### config.mk
export PLATFORM = ihp-sg13g2
export DESIGN_NAME = hamming_byte_assembler
export DESIGN_NICKNAME = d
export VERILOG_FILES = /design/src/rtl/hamming_byte_assembler.sv
export SDC_FILE = /design/constraint.sdc
export NUM_CORES = 1
export LEC_CHECK = 0
export BUFFER_PORTS_ARGS = -buffer_cell sg13g2_buf_2
export CORE_ASPECT_RATIO = 1.25
export CORE_UTILIZATION = 40
export CTS_CLUSTER_DIAMETER = 40
export DETAILED_ROUTE_END_ITERATION = 6
export SYNTH_ARGS = -nofsm -noshare
export SYNTH_HDL_FRONTEND = slang
export SYNTH_SLANG_ARGS = --single-unit
### constraint.sdc
create_clock -name clk -period 1.14 [get_ports clk]
set_input_delay 0.057 -clock clk [delete_from_list [all_inputs] [get_ports clk]]
set_output_delay 0.057 -clock clk [all_outputs]
set_load 0.02 [all_outputs]
### src/rtl/hamming_byte_assembler.sv
// Hamming(7,4) correcting nibble-to-byte assembler for the UART receive path.
// Pairs corrected nibbles (low first) into bytes and buffers them in a small FIFO.
module hamming_byte_assembler #(
  parameter int unsigned DEPTH   = 4,
  parameter int unsigned TIMEOUT = 255
) (
  input  logic                     clk,
  input  logic                     rst_n,
  input  logic                     ena,
  input  logic [6:0]               data_in,
  input  logic                     valid_in,
  output logic [7:0]               out_data,
  output logic                     out_corrected,
  output logic                     out_valid,
  input  logic                     out_ready,
  output logic [7:0]               err_count,
  output logic                     overflow,
  output logic [$clog2(DEPTH):0]   fifo_level
);

  localparam int unsigned PtrW = $clog2(DEPTH);
  localparam int unsigned LvlW = PtrW + 1;
  localparam logic [LvlW-1:0] DepthLvl = LvlW'(DEPTH);
  localparam logic [15:0]     TmoLast  = 16'(TIMEOUT - 1);

  logic [6:0]      code_q;
  logic            code_v_q, code_v_d;
  logic            half_q, half_d;
  logic [3:0]      lo_q, lo_d;
  logic            lo_err_q, lo_err_d;
  logic [15:0]     tmo_q, tmo_d;
  logic [7:0]      err_q, err_d;
  logic            ovf_q, ovf_d;
  logic [PtrW-1:0] wr_ptr_q, wr_ptr_d, rd_ptr_q, rd_ptr_d;
  logic [LvlW-1:0] level_q, level_d;
  logic [8:0]      mem [DEPTH];

  logic [2:0] syn;
  logic [6:0] fixed;
  logic [3:0] nibble;
  logic       nib_err;
  logic       push_req, push, pop;
  logic [8:0] head;

  // Syndrome value equals the 1-based position of the flipped bit.
  always_comb begin
    syn[0] = code_q[0] ^ code_q[2] ^ code_q[4] ^ code_q[6];
    syn[1] = code_q[1] ^ code_q[2] ^ code_q[5] ^ code_q[6];
    syn[2] = code_q[3] ^ code_q[4] ^ code_q[5] ^ code_q[6];
    for (int i = 0; i < 7; i++) begin
      fixed[i] = code_q[i] ^ (syn == 3'(i + 1));
    end
    nibble  = {fixed[6], fixed[5], fixed[4], fixed[2]};
    nib_err = |syn;
  end

  always_comb begin
    code_v_d = code_v_q;
    half_d   = half_q;
    lo_d     = lo_q;
    lo_err_d = lo_err_q;
    tmo_d    = tmo_q;
    err_d    = err_q;
    if (ena) begin
      code_v_d = valid_in;
      if (code_v_q) begin
        tmo_d = '0;
        if (nib_err && err_q != 8'hFF) err_d = err_q + 8'd1;
        if (!half_q) begin
          half_d   = 1'b1;
          lo_d     = nibble;
          lo_err_d = nib_err;
        end else begin
          half_d = 1'b0;
        end
      end else if (half_q) begin
        if (tmo_q == TmoLast) begin
          half_d = 1'b0;
          tmo_d  = '0;
        end else begin
          tmo_d = tmo_q + 16'd1;
        end
      end else begin
        tmo_d = '0;
      end
    end
  end

  assign push_req = ena & code_v_q & half_q;
  assign pop      = ena & out_valid & out_ready;
  // A pop in the same cycle frees the slot, so a full FIFO still accepts.
  assign push     = push_req & ((level_q != DepthLvl) | pop);

  always_comb begin
    wr_ptr_d = wr_ptr_q;
    rd_ptr_d = rd_ptr_q;
    level_d  = level_q;
    ovf_d    = ovf_q;
    if (push) wr_ptr_d = wr_ptr_q + PtrW'(1);
    if (pop)  rd_ptr_d = rd_ptr_q + PtrW'(1);
    if (push && !pop)      level_d = level_q + LvlW'(1);
    else if (pop && !push) level_d = level_q - LvlW'(1);
    if (push_req && !push) ovf_d = 1'b1;
  end

  always_ff @(posedge clk or negedge rst_n) begin
    if (!rst_n) begin
      code_q   <= '0;
      code_v_q <= 1'b0;
      half_q   <= 1'b0;
      lo_q     <= '0;
      lo_err_q <= 1'b0;
      tmo_q    <= '0;
      err_q    <= '0;
      ovf_q    <= 1'b0;
      wr_ptr_q <= '0;
      rd_ptr_q <= '0;
      level_q  <= '0;
    end else begin
      if (ena && valid_in) code_q <= data_in;
      code_v_q <= code_v_d;
      half_q   <= half_d;
      lo_q     <= lo_d;
      lo_err_q <= lo_err_d;
      tmo_q    <= tmo_d;
      err_q    <= err_d;
      ovf_q    <= ovf_d;
      wr_ptr_q <= wr_ptr_d;
      rd_ptr_q <= rd_ptr_d;
      level_q  <= level_d;
    end
  end

  always_ff @(posedge clk) begin
    if (push) mem[wr_ptr_q] <= {nib_err | lo_err_q, nibble, lo_q};
  end

  assign head          = mem[rd_ptr_q];
  assign out_valid     = (level_q != '0);
  assign out_data      = out_valid ? head[7:0] : 8'h00;
  assign out_corrected = out_valid & head[8];
  assign err_count     = err_q;
  assign overflow      = ovf_q;
  assign fifo_level    = level_q;

endmodule

* After elaboration in Yosys (flattened, before gate mapping)
Memories as Yosys holds them, arrays and structs flattened.
Cells that the tools add are included.
** Storage, ports and cells
- Register bits after elaboration :: 46
- Memory bits (writable) :: 36
- Input bits :: 12
- Memories :: 1
** Memory list
- mem :: depth 4, width 9, read ports 1, clocked after memory_dff 0, write ports 1, line 36 : logic [8:0] mem [DEPTH];
** Cells by class
- Add/subtract/negate cells :: 6
- Eq/ne operators :: 7
- Multiplexer cells :: 12
- Bitwise logic cells :: 22
- Reduce and logical (&&, ||, !) cells :: 12
** Operators with widths (number)
- two-way mux 16 bit :: 3
- adder 16 x 1 -> 16 bit (second input constant) :: 1
- equality test 16 x 8 -> 1 bit (second input constant) :: 1
- XOR 1 bit :: 13
- equality test 3 bit (second input constant) :: 3
- adder 8 x 1 -> 8 bit (second input constant) :: 1
- two-way mux 8 bit :: 1
- inequality test 8 bit (second input constant) :: 1
- bitwise AND 1 bit :: 6
- two-way mux 1 bit :: 6
- two-way mux 3 bit :: 2
- AND reduction 3 bit :: 2
- logical AND 1 bit :: 5
- adder 2 x 1 -> 2 bit (second input constant) :: 2
- adder 3 x 1 -> 3 bit (second input constant) :: 1
- equality test 3 x 2 -> 1 bit (second input constant) :: 1
- inequality test 3 bit (second input constant) :: 1
- nonzero test 3 bit :: 1
- OR reduction 3 bit :: 1
- subtractor 3 x 1 -> 3 bit (second input constant) :: 1
- logical NOT 1 bit :: 2
- bitwise OR 1 bit :: 2
- nonzero test 2 bit :: 1
- inverter 1 bit :: 1

* Logic depth before layout (Yosys ltp)
Gate-level depths: netlist (run 1).
- Word-level depth :: 9
- Depth in mapped cells :: 8

* Worst setup path after synthesis (run 1)
No wires, ideal clock.
- Kind :: register -> register
- Start :: register code_q[6]
- End :: memory mem[0][5]
- Data arrival time :: 1120 ps
- Path slack :: -113 ps
- Stages on the path, launching flop included :: 7
- Period minus slack after synthesis :: 1253 ps
- Cells stage by stage :: dfrbpq_1 buf_8 xor2_1 xnor2_1 or3_1 nand4_1 o21ai_1
** On the way
- Cells in the longest elaborated chain, start to end :: 3
** Ends and longest elaborated chain
- start: declaration :: line 26 : logic [6:0] code_q;
- start signal: assignment :: line 120 : if (ena && valid_in) code_q <= data_in;
- XOR 1 bit (on tied branches) :: line 47, 48, 49
- equality test 3 bit (*) :: line 51 : fixed[i] = code_q[i] ^ (syn == 3'(i + 1));
- XOR 1 bit (*) :: line 51
- end: declaration :: line 36
Every way passes the cells marked *; elsewhere a longest branch is shown, timed or not.

* Final worst setup path (run 1)
- Start :: register code_q[6]
- End :: memory mem[2][8]
** On the way
- Cells in the longest elaborated chain, start to end :: 3
** Ends and longest elaborated chain
- XOR 1 bit (on tied branches) :: line 47, 48, 49
- OR reduction 3 bit (*) :: line 54 : nib_err = |syn;
- bitwise OR 1 bit (*) :: line 135 : if (push) mem[wr_ptr_q] <= {nib_err | lo_err_q, nibble, lo_q};
Marked as above.

==> reports/results.ini, run 1 <==
[cells_and_area]
n_antenna_cell=0
syn_to_final_growth_pct=32.8
final-seq-area_um2=4040
drive_above_1_share_pct=20.6
multi_input_area_um2=3190
nNetsFinal=543
fillers=949

[placed_design]
port_buffers=33
pre_cts_ws_ns=-0.121
gp_congestion=0.455
place_hpwl_um=8930

[min_path]
holdPathStages=3
min_path_type=in2reg
hold_path_end=code_v_q
min_from=ena

[floorplan]
start_util_pct=41.1
chipHeight_um=186
coreArea_um2=17700
rows=39
die_area_um2=28900
nWellTaps=0
io_pins=34
die_x_um=156

[worst_setup_path]
crit_start=code_q[6]
r2r_start=code_q[6]
worst-r2r-setup-slack_ns=-0.06
worstPathRequired_ns=1.32
startpoint_type=flop
cp_data_arrival_time_ns=1.38
crit_slowest_cell=dfrbpq_2
reg2reg_to=mem[2][8]
cp_cell_sequence=buf_1, xor2_1, buf_2, or3_1, a21oi_2, buf_2, nor2b_2, o21ai_1
crit_path_max_incr_delay_ns=0.19
end_kind=flop
critPathKind=reg2reg
cp_common_cell=buf_2
critPathMaxFanout=4
reg2regPathDepth=8

[sta]
layout_setup_ws_ns=-0.0599
slew_violations=0
finClkSkew_ns=0.00510
tightest_slew_ns=0.312
fmax_mhz=833
rsz0062_at_grt=yes
holdWs_ns=0.0742
relSlewSlack_pct=87.6
drv_fanout=1
period_share_pct=105
hold_viol_final=0
layout_min_cycle_time_ns=1.20
finalSetupViolCount=23

[power_and_ir_drop]
power.leakage_nw=572
max-vdd-ir-drop_mv=21.2
power.total_mw=11.8
power_density_nw_per_um2=1230

[clocking]
cts_buffers=17
h-tree-depth=4
tritoncts=done
cts.clk_slew.worst_paths_ns=0.03
cts.sinks=82
root_buffer=buf_8
cts_buffer_depth=2
clock_latency_ns=0.30

[route]
postRouteWirelength_um=12200
post-route-drc-count=0
final_antenna_net_count=0
viasPerCell=5.68
drtIter0Drc=185
routed_wire_length_per_instance_um=22.4
vias=3089
drt_pass1_iterations=4

[yosys]
ys_ff_latch=82
syn_area_um2=7270
synthCells=358
seq_area_frac_synth_pct=55.3
syn-mean-instance-area_um2=20.3
synth_cell_type_count=33
ys_warn_count=1

[flow_run]
max-cap-violations=0

[global_route]
antenna_found_initial=0
grt_max_degree=17
grt_pass1_wl_um=19700
grt_overflow=0
grt_use_total_pct=5.99
grt_pass1_vias=3220

[outcome]
violations=fanout limit, setup timing
outcome=finished with violations

[cell families after synthesis]
family	share of synthesized area [%]
and+or+nand+nor	17.1
DFF	55.3
muxes	13.5
AOI/OAI and AO/OA	5.76
xor gates and xnor gates	5.99
buffers and inverters	2.35
other	0.0998
[stage by stage]
stage,cell area [µm²],setup TNS (ns),cells,utilization [%]
finish,9650,-0.526,544,54.6
global route,9650,-2.59,544,54.6
CTS,9450,-0.315,533,53.4
detailed placement,8310,-1.66,481,47.0
global placement,8310,-0.422,481,47.0
floorplan,7560,-0.867,393,-
[critical path, delay by kind of cell (launching register included)]
| kind | cells | cell delay, ns |
|---|---|---|
| XOR/XNOR | 1 | 0.12 |
| AND/OR/NAND/NOR | 2 | 0.31 |
| flip-flops | 1 | 0.19 |
| buffers and inverters | 3 | 0.29 |
| AO/OA/AOI/OAI | 2 | 0.19 |
[flip-flops by register name, summed over array words and instances (netlist names)]
| signal | count |
|---|---|
| mem | 36 |
| fifo_level | 3 |
| wr_ptr_q | 2 |
| rd_ptr_q | 2 |
| overflow | 1 |
| lo_q | 4 |
| half_q | 1 |
| code_v_q | 1 |
| err_count | 8 |
| code_q | 7 |
| lo_err_q | 1 |
| tmo_q | 16 |
[synthesized netlist by cell type, drive strengths merged]
library cell | number | area [µm²]
mux4 | 9 | 343
xnor2 | 11 | 160
mux2 | 35 | 637
a21o | 5 | 63.5
a21oi | 10 | 96.2
or2 | 3 | 27.2
nand3 | 14 | 127
a22oi | 2 | 21.7
nand4 | 16 | 174
o21ai | 23 | 209
nand2b | 8 | 72.6
inv | 7 | 38.1
nor2 | 23 | 167
dfrbpq | 82 | 4020
nand2 | 30 | 218
nor2b | 15 | 136
nand3b | 1 | 12.7
xor2 | 19 | 276
or3 | 4 | 50.8
and4 | 3 | 43.5
a221oi | 2 | 29.0
and3 | 1 | 12.7
and2 | 5 | 45.4
nor4 | 4 | 54.4
buf | 14 | 132
tiehi | 1 | 7.26
nor3 | 11 | 99.8
[report_power, final]
group          internal [mW]  total, mW  switching [mW]
Sequential              5.21       5.65           0.435
Clock                   2.14       3.10           0.958
Combinational           1.74       3.09            1.35
Total                   9.10       11.8            2.75
[layout by cell type, fill, tap and decap left out, types with 9 or more instances in the layout]
master / netlist / layout
dfrbpq_2: 0 / 10
dfrbpq_1: 82 / 72
nor2_1: 23 / 19
mux4_1: 9 / 9
nand3_1: 14 / 14
buf_2: 4 / 51
xor2_1: 19 / 19
o21ai_1: 23 / 23
inv_1: 7 / 21
buf_16: 0 / 17
xnor2_1: 11 / 11
nand4_1: 16 / 16
nor2b_1: 15 / 11
buf_1: 8 / 64
mux2_1: 34 / 34
nand2_1: 30 / 28
tiehi: 1 / 36
[worst max path at each step]
stage / endpoint / slack [ns] / cells past startpoint
2_1_floorplan: mem[0][5] / -0.08 / 6
3_3_place_gp: lo_q[1] / -0.05 / 6
3_5_place_dp: mem[1][5] / -0.12 / 6
4_1_cts: mem[1][4] / -0.03 / 8
6_report: mem[2][8] / -0.06 / 8
5_1_grt: mem[2][6] / -0.12 / 7
[layout make-up]
type                       instances  share of cell area (%)
sequential                        82                    41.8
multi-input combinational        254                    33.0
timing repair buffer             133                    13.4
clock buffer                      18                    7.84
tie                               36                    2.71
clock inverter                    14                   0.789
inverter                           7                   0.395
[layer usage]
metal / wire (µm) / part of all wire (%) / track usage (%)
Metal5: 0 / 0 / 0
Metal4: 160 / 1.3 / 0
Metal3: 4660 / 38 / 8.66
Metal2: 7340 / 60 / 16.2
[repair_timing]
item / in CTS / in global routing
setup buffers: 12 / 11
gates cloned: 0 / 0
setup endpoints to repair: 39 / 66
hold buffers: 8 / 0
pin swaps: 16 / 18
gates resized for setup: 13 / 24
hold endpoints to repair: 11 / 0
Note: power is estimated with default switching activity, not from simulation.
==> run 2, diff against run 1 <==
- CTS_BUF_LIST: not set -> sg13g2_buf_4 sg13g2_buf_8
- GPL_ROUTABILITY_DRIVEN: not set -> 0
==> run 2 against run 1 <==
The run still ends with fanout limit, setup timing unresolved. Fmax fell by 0.74%. Cell area down 5.3%. Clock power is 38% lower. Final cell count down 1.1%. Critical path type unchanged. Critical endpoint is now mem[1][8].
==> reports/results.ini, run 2 (synthesized netlist as in run 1, its figures left out) <==
[outcome]
outcome=finished with violations
violations=fanout limit, setup timing

[worst_setup_path]
reg2regPathDepth=8
crit_start=code_q[5]
worstPathRequired_ns=1.24
cp_data_arrival_time_ns=1.31
critPathKind=reg2reg
worst-r2r-setup-slack_ns=-0.07
reg2reg_to=mem[1][8]
r2r_start=code_q[5]
end_kind=flop
critPathMaxFanout=8
startpoint_type=flop

[power_and_ir_drop]
seqPwrFrac_pct=53.7
p_int_mw=7.96
p_comb_share_pct=28.2
switching_share_pct=24.2
power_switching_mw=2.54
power.total_mw=10.5
power_frac_clock_pct=18.1
power.leakage_nw=589
max-vdd-ir-drop_mv=15.8
power_density_nw_per_um2=1150

[cells_and_area]
largest_register_ffs=36
final_common_cell=dfrbpq_1
syn_to_final_growth_pct=25.8
final_cell_mix=dfrbpq_1, buf_1, buf_2
n_antenna_cell=0
nNetsFinal=537
final_cells=538
drive_above_1_share_pct=20.1
regMostFlops=mem

[clocking]
cts_buffer_depth=2
cts.clk_slew.worst_paths_ns=0.03
h-tree-depth=4
tritoncts=done
cts_buffers=17
root_buffer=buf_8
clock_latency_ns=0.23
cts.sinks=82

[floorplan]
die_area_um2=28900
start_util_pct=41.1
io_pins=34
rows=39
chipHeight_um=186
nWellTaps=0
coreArea_um2=17700
die_x_um=156

[global_route]
antenna_found_initial=0
grt_overflow=0
grt_pass1_vias=3132
grt_use_total_pct=5.89
grt_pass1_wl_um=19200
grt_max_degree=17

[placed_design]
place_hpwl_um=8930
pre_cts_ws_ns=-0.121
dp_cells=481
port_buffers=33

[min_path]
min_path_type=in2reg
holdPathStages=2
hold_path_end=code_q[0]
min_from=data_in[0]

[route]
final_antenna_net_count=0
postRouteWirelength_um=12000
post-route-drc-count=0
vias=3055
viasPerCell=5.68
drtIter0Drc=165
drt_pass1_iterations=4
routed_wire_length_per_instance_um=22.4

[sta]
slew_violations=0
rsz0062_at_grt=yes
tns_ns=-1.13
layout_setup_ws_ns=-0.0689
drv_fanout=1
tightest_slew_ns=0.314
relSlewSlack_pct=87.5
finalSetupViolCount=28
period_share_pct=106
hold_viol_final=0
finClkSkew_ns=0.00262
fmax_mhz=827
layout_min_cycle_time_ns=1.21

[flow_run]
max-cap-violations=0

[run 2: power groups by stage]
stage	Sequential, mW	Clock, mW	Combinational (mW)
after floorplan	5.63	0	1.78
after CTS	5.64	1.95	2.88
after global routing	5.75	2.07	3.23
after detailed placement	5.68	0	2.77
final	5.64	1.91	2.96
after global placement	5.65	0	2.72
[run 2: what timing repair did]
| action | 4_1_cts | 5_1_grt |
|---|---|---|
| resized for setup | 9 | 21 |
| endpoints found under the setup margin | 37 | 65 |
| hold buffers | 0 | 1 |
| setup buffers | 11 | 13 |
| pin swaps | 14 | 26 |
| hold endpoints to repair | 0 | 1 |
[run 2: area by class of cell]
class | instances | area [µm²]
repair buffers | 127 | 1150
clock inverters | 15 | 81.6
flip-flops and latches | 82 | 4040
fillers | 991 | 8550
tie cells | 36 | 261
inverters | 7 | 38.1
multi-input cells | 254 | 3180
clock buffers | 17 | 401
[run 2: per-stage QoR]
| stage | utilization (%) | cell area [µm²] | hold slack [ns] |
|---|---|---|---|
| after floorplan | - | 7560 | 0.154 |
| after detailed placement | 47.0 | 8310 | 0.254 |
| final | 51.7 | 9140 | 0.0238 |
| after CTS | 50.5 | 8930 | 0.00477 |
| after global placement | 47.0 | 8310 | 0.252 |
| after global routing | 51.7 | 9140 | 0.000689 |
[run 2: how the worst max path moves through the flow]
stage | endpoint | slack (ns) | cells after the start
3_3_place_gp | lo_q[1] | -0.05 | 6
6_report | mem[1][8] | -0.07 | 8
5_1_grt | mem[3][6] | -0.15 | 8
4_1_cts | err_count[6] | -0.03 | 8
2_1_floorplan | mem[0][5] | -0.08 | 6
3_5_place_dp | mem[1][5] | -0.12 | 6
[run 2: critical path, stage by stage, from the launching register on]
cell,delay (ns)
dfrbpq_2,0.20
xor2_1,0.14
buf_1,0.10
xnor2_1,0.10
buf_8,0.11
a21oi_2,0.10
buf_2,0.11
nor2b_2,0.15
o21ai_1,0.07
[run 2: layer usage]
layer   vias to the layer above  track usage, %  wire, µm
Metal1                     1658               -         -
Metal2                     1361            15.7      7210
Metal3                       36            8.66      4640
Metal4                        0               0       192
Metal5                        -               0         0
==> run 3, diff against run 2 <==
- CORE_UTILIZATION: 40 -> 50
- PLACE_DENSITY: not set -> 0.73
==> run 3 against run 2 <==
The run still ends with fanout limit, setup timing unresolved. Critical path depth shrank 2. Sequential cell count did not move. Core utilization up 15 points. Power is 4.9% higher. Count of clock-buffer cells in the layout stayed put. Critical endpoint is now lo_q[2]. Fmax decreased by 1.6%. First-iteration DRC count rose by 15%. Wire length down 1.0%. Clock skew grew 0.0012 ns. Sequential share of layout area down 1.5 points. Non-clock buffer count is 11 higher.
==> reports/results.ini, run 3 (synthesized netlist as in run 1, its figures left out) <==
[outcome]
outcome=finished with violations
violations=fanout limit, setup timing

[placed_design]
pre_cts_ws_ns=-0.0963
port_buffers=33
dpl_cell_area_um2=8300
place_hpwl_um=8720

[sta]
finClkSkew_ns=0.00382
drv_fanout=1
layout_min_cycle_time_ns=1.23
period_share_pct=108
fmax_mhz=814
relSlewSlack_pct=87.4
hold_viol_final=0
holdWs_ns=0.0944
tightest_slew_ns=0.317
finalSetupViolCount=30
slew_violations=0
rsz0062_at_grt=yes
layout_setup_ws_ns=-0.0888

[route]
drtIter0Drc=190
routed_wire_length_per_instance_um=21.7
postRouteWirelength_um=11900
viasPerCell=5.66
vias=3108
post-route-drc-count=0
final_antenna_net_count=0
drt_pass1_iterations=4

[cells_and_area]
n_antenna_cell=0
fin_area_um2=9470
final_cell_mix=dfrbpq_1, buf_1, buf_2
nNetsFinal=548
post-route-util_pct=66.6
largest_register_ffs=36
regMostFlops=mem
syn_to_final_growth_pct=30.3
drive_above_1_share_pct=21.3

[min_path]
hold_path_end=code_v_q
holdPathStages=3
min_path_type=in2reg
min_from=valid_in

[clocking]
cts.clk_slew.worst_paths_ns=0.03
tritoncts=done
cts.sinks=82
h-tree-depth=4
cts_buffer_depth=2
root_buffer=buf_4
cts_buffers=17
clock_latency_ns=0.33

[global_route]
grt_use_total_pct=6.88
grt_max_degree=17
grt_pass1_wl_um=19300
grt_overflow=0
grt_pass1_vias=3173
antenna_found_initial=0

[worst_setup_path]
reg2regPathDepth=6
end_kind=flop
critPathMaxFanout=5
worst-r2r-setup-slack_ns=-0.09
critPathKind=reg2reg
worstPathRequired_ns=1.36
reg2reg_to=lo_q[2]
r2r_start=code_q[6]
cp_data_arrival_time_ns=1.44
startpoint_type=flop

[power_and_ir_drop]
power_density_nw_per_um2=1160
max-vdd-ir-drop_mv=12.7
power.total_mw=11.0
power.leakage_nw=363

[floorplan]
die_x_um=143
start_util_pct=51.1
rows=35
coreArea_um2=14200
io_pins=34
nWellTaps=0
die_area_um2=24300
chipHeight_um=170

[flow_run]
max-cap-violations=0

run 3: cell types whose count changed in the layout (fill, tap and decap cells not counted), moves of 2 or more:
cell           before  now
buf_1              64   68
buf_2              52   43
buf_4               4    2
buf_8              23   33
dfrbpq_1           72   68
dfrbpq_2           10   14
dlygate4sd3_1       1    8
nor2b_1            14    8
nor2b_2             1    7
run 3: repair_timing:
action                                  4_1_cts  5_1_grt
gates resized for setup                      23       38
hold endpoints to repair                     11        0
setup buffers                                12       16
pin swaps                                    14       25
endpoints found under the setup margin       34       61
hold buffers                                  8        0
run 3: per-stage QoR:
step | cells | TNS (ns)
after floorplan | 393 | -0.867
after global placement | 481 | -0.351
after detailed placement | 481 | -1.05
after CTS | 533 | -0.759
after global routing | 549 | -5.24
final | 549 | -1.22
run 3: layout make-up:
type	count	area, µm²
tie cells	36	261
flip-flops and latches	82	4040
fillers	688	4750
inverters	7	43.5
clock buffers	17	392
repair buffers	138	1480
multi-input cells	254	3180
clock inverters	15	81.6
run 3: report_power, final:
group / internal [mW] / switching, mW
sequential: 5.21 / 0.423
combinational: 2.08 / 1.44
clock: 1.10 / 0.764
total: 8.39 / 2.63
run 3: worst max path at each step:
stage	slack, ns	startpoint	to	cells after the start
finish	-0.09	code_q[6]	lo_q[2]	6
global route	-0.19	code_q[5]	mem[1][4]	7
detailed placement	-0.1	code_q[6]	mem[0][5]	6
CTS	-0.07	code_q[6]	lo_q[2]	6
floorplan	-0.08	code_q[6]	mem[0][5]	6
global placement	-0.04	code_q[6]	lo_q[1]	6
run 3: worst max-delay path, cell delays in order, from the launching register on:
cell and delay, ns:
dfrbpq_2 0.20, xor2_1 0.17, xor2_1 0.21, o21ai_1 0.11, a221oi_1 0.18, buf_2 0.15, mux2_1 0.10
run 3: layer usage:
| metal | up-vias | wire, µm | global-route usage [%] |
|---|---|---|---|
| Metal1 | 1673 | - | - |
| Metal3 | 48 | 4340 | 9.50 |
| Metal5 | - | 0 | 0 |
| Metal4 | 0 | 200 | 0 |
| Metal2 | 1387 | 7380 | 19.0 |
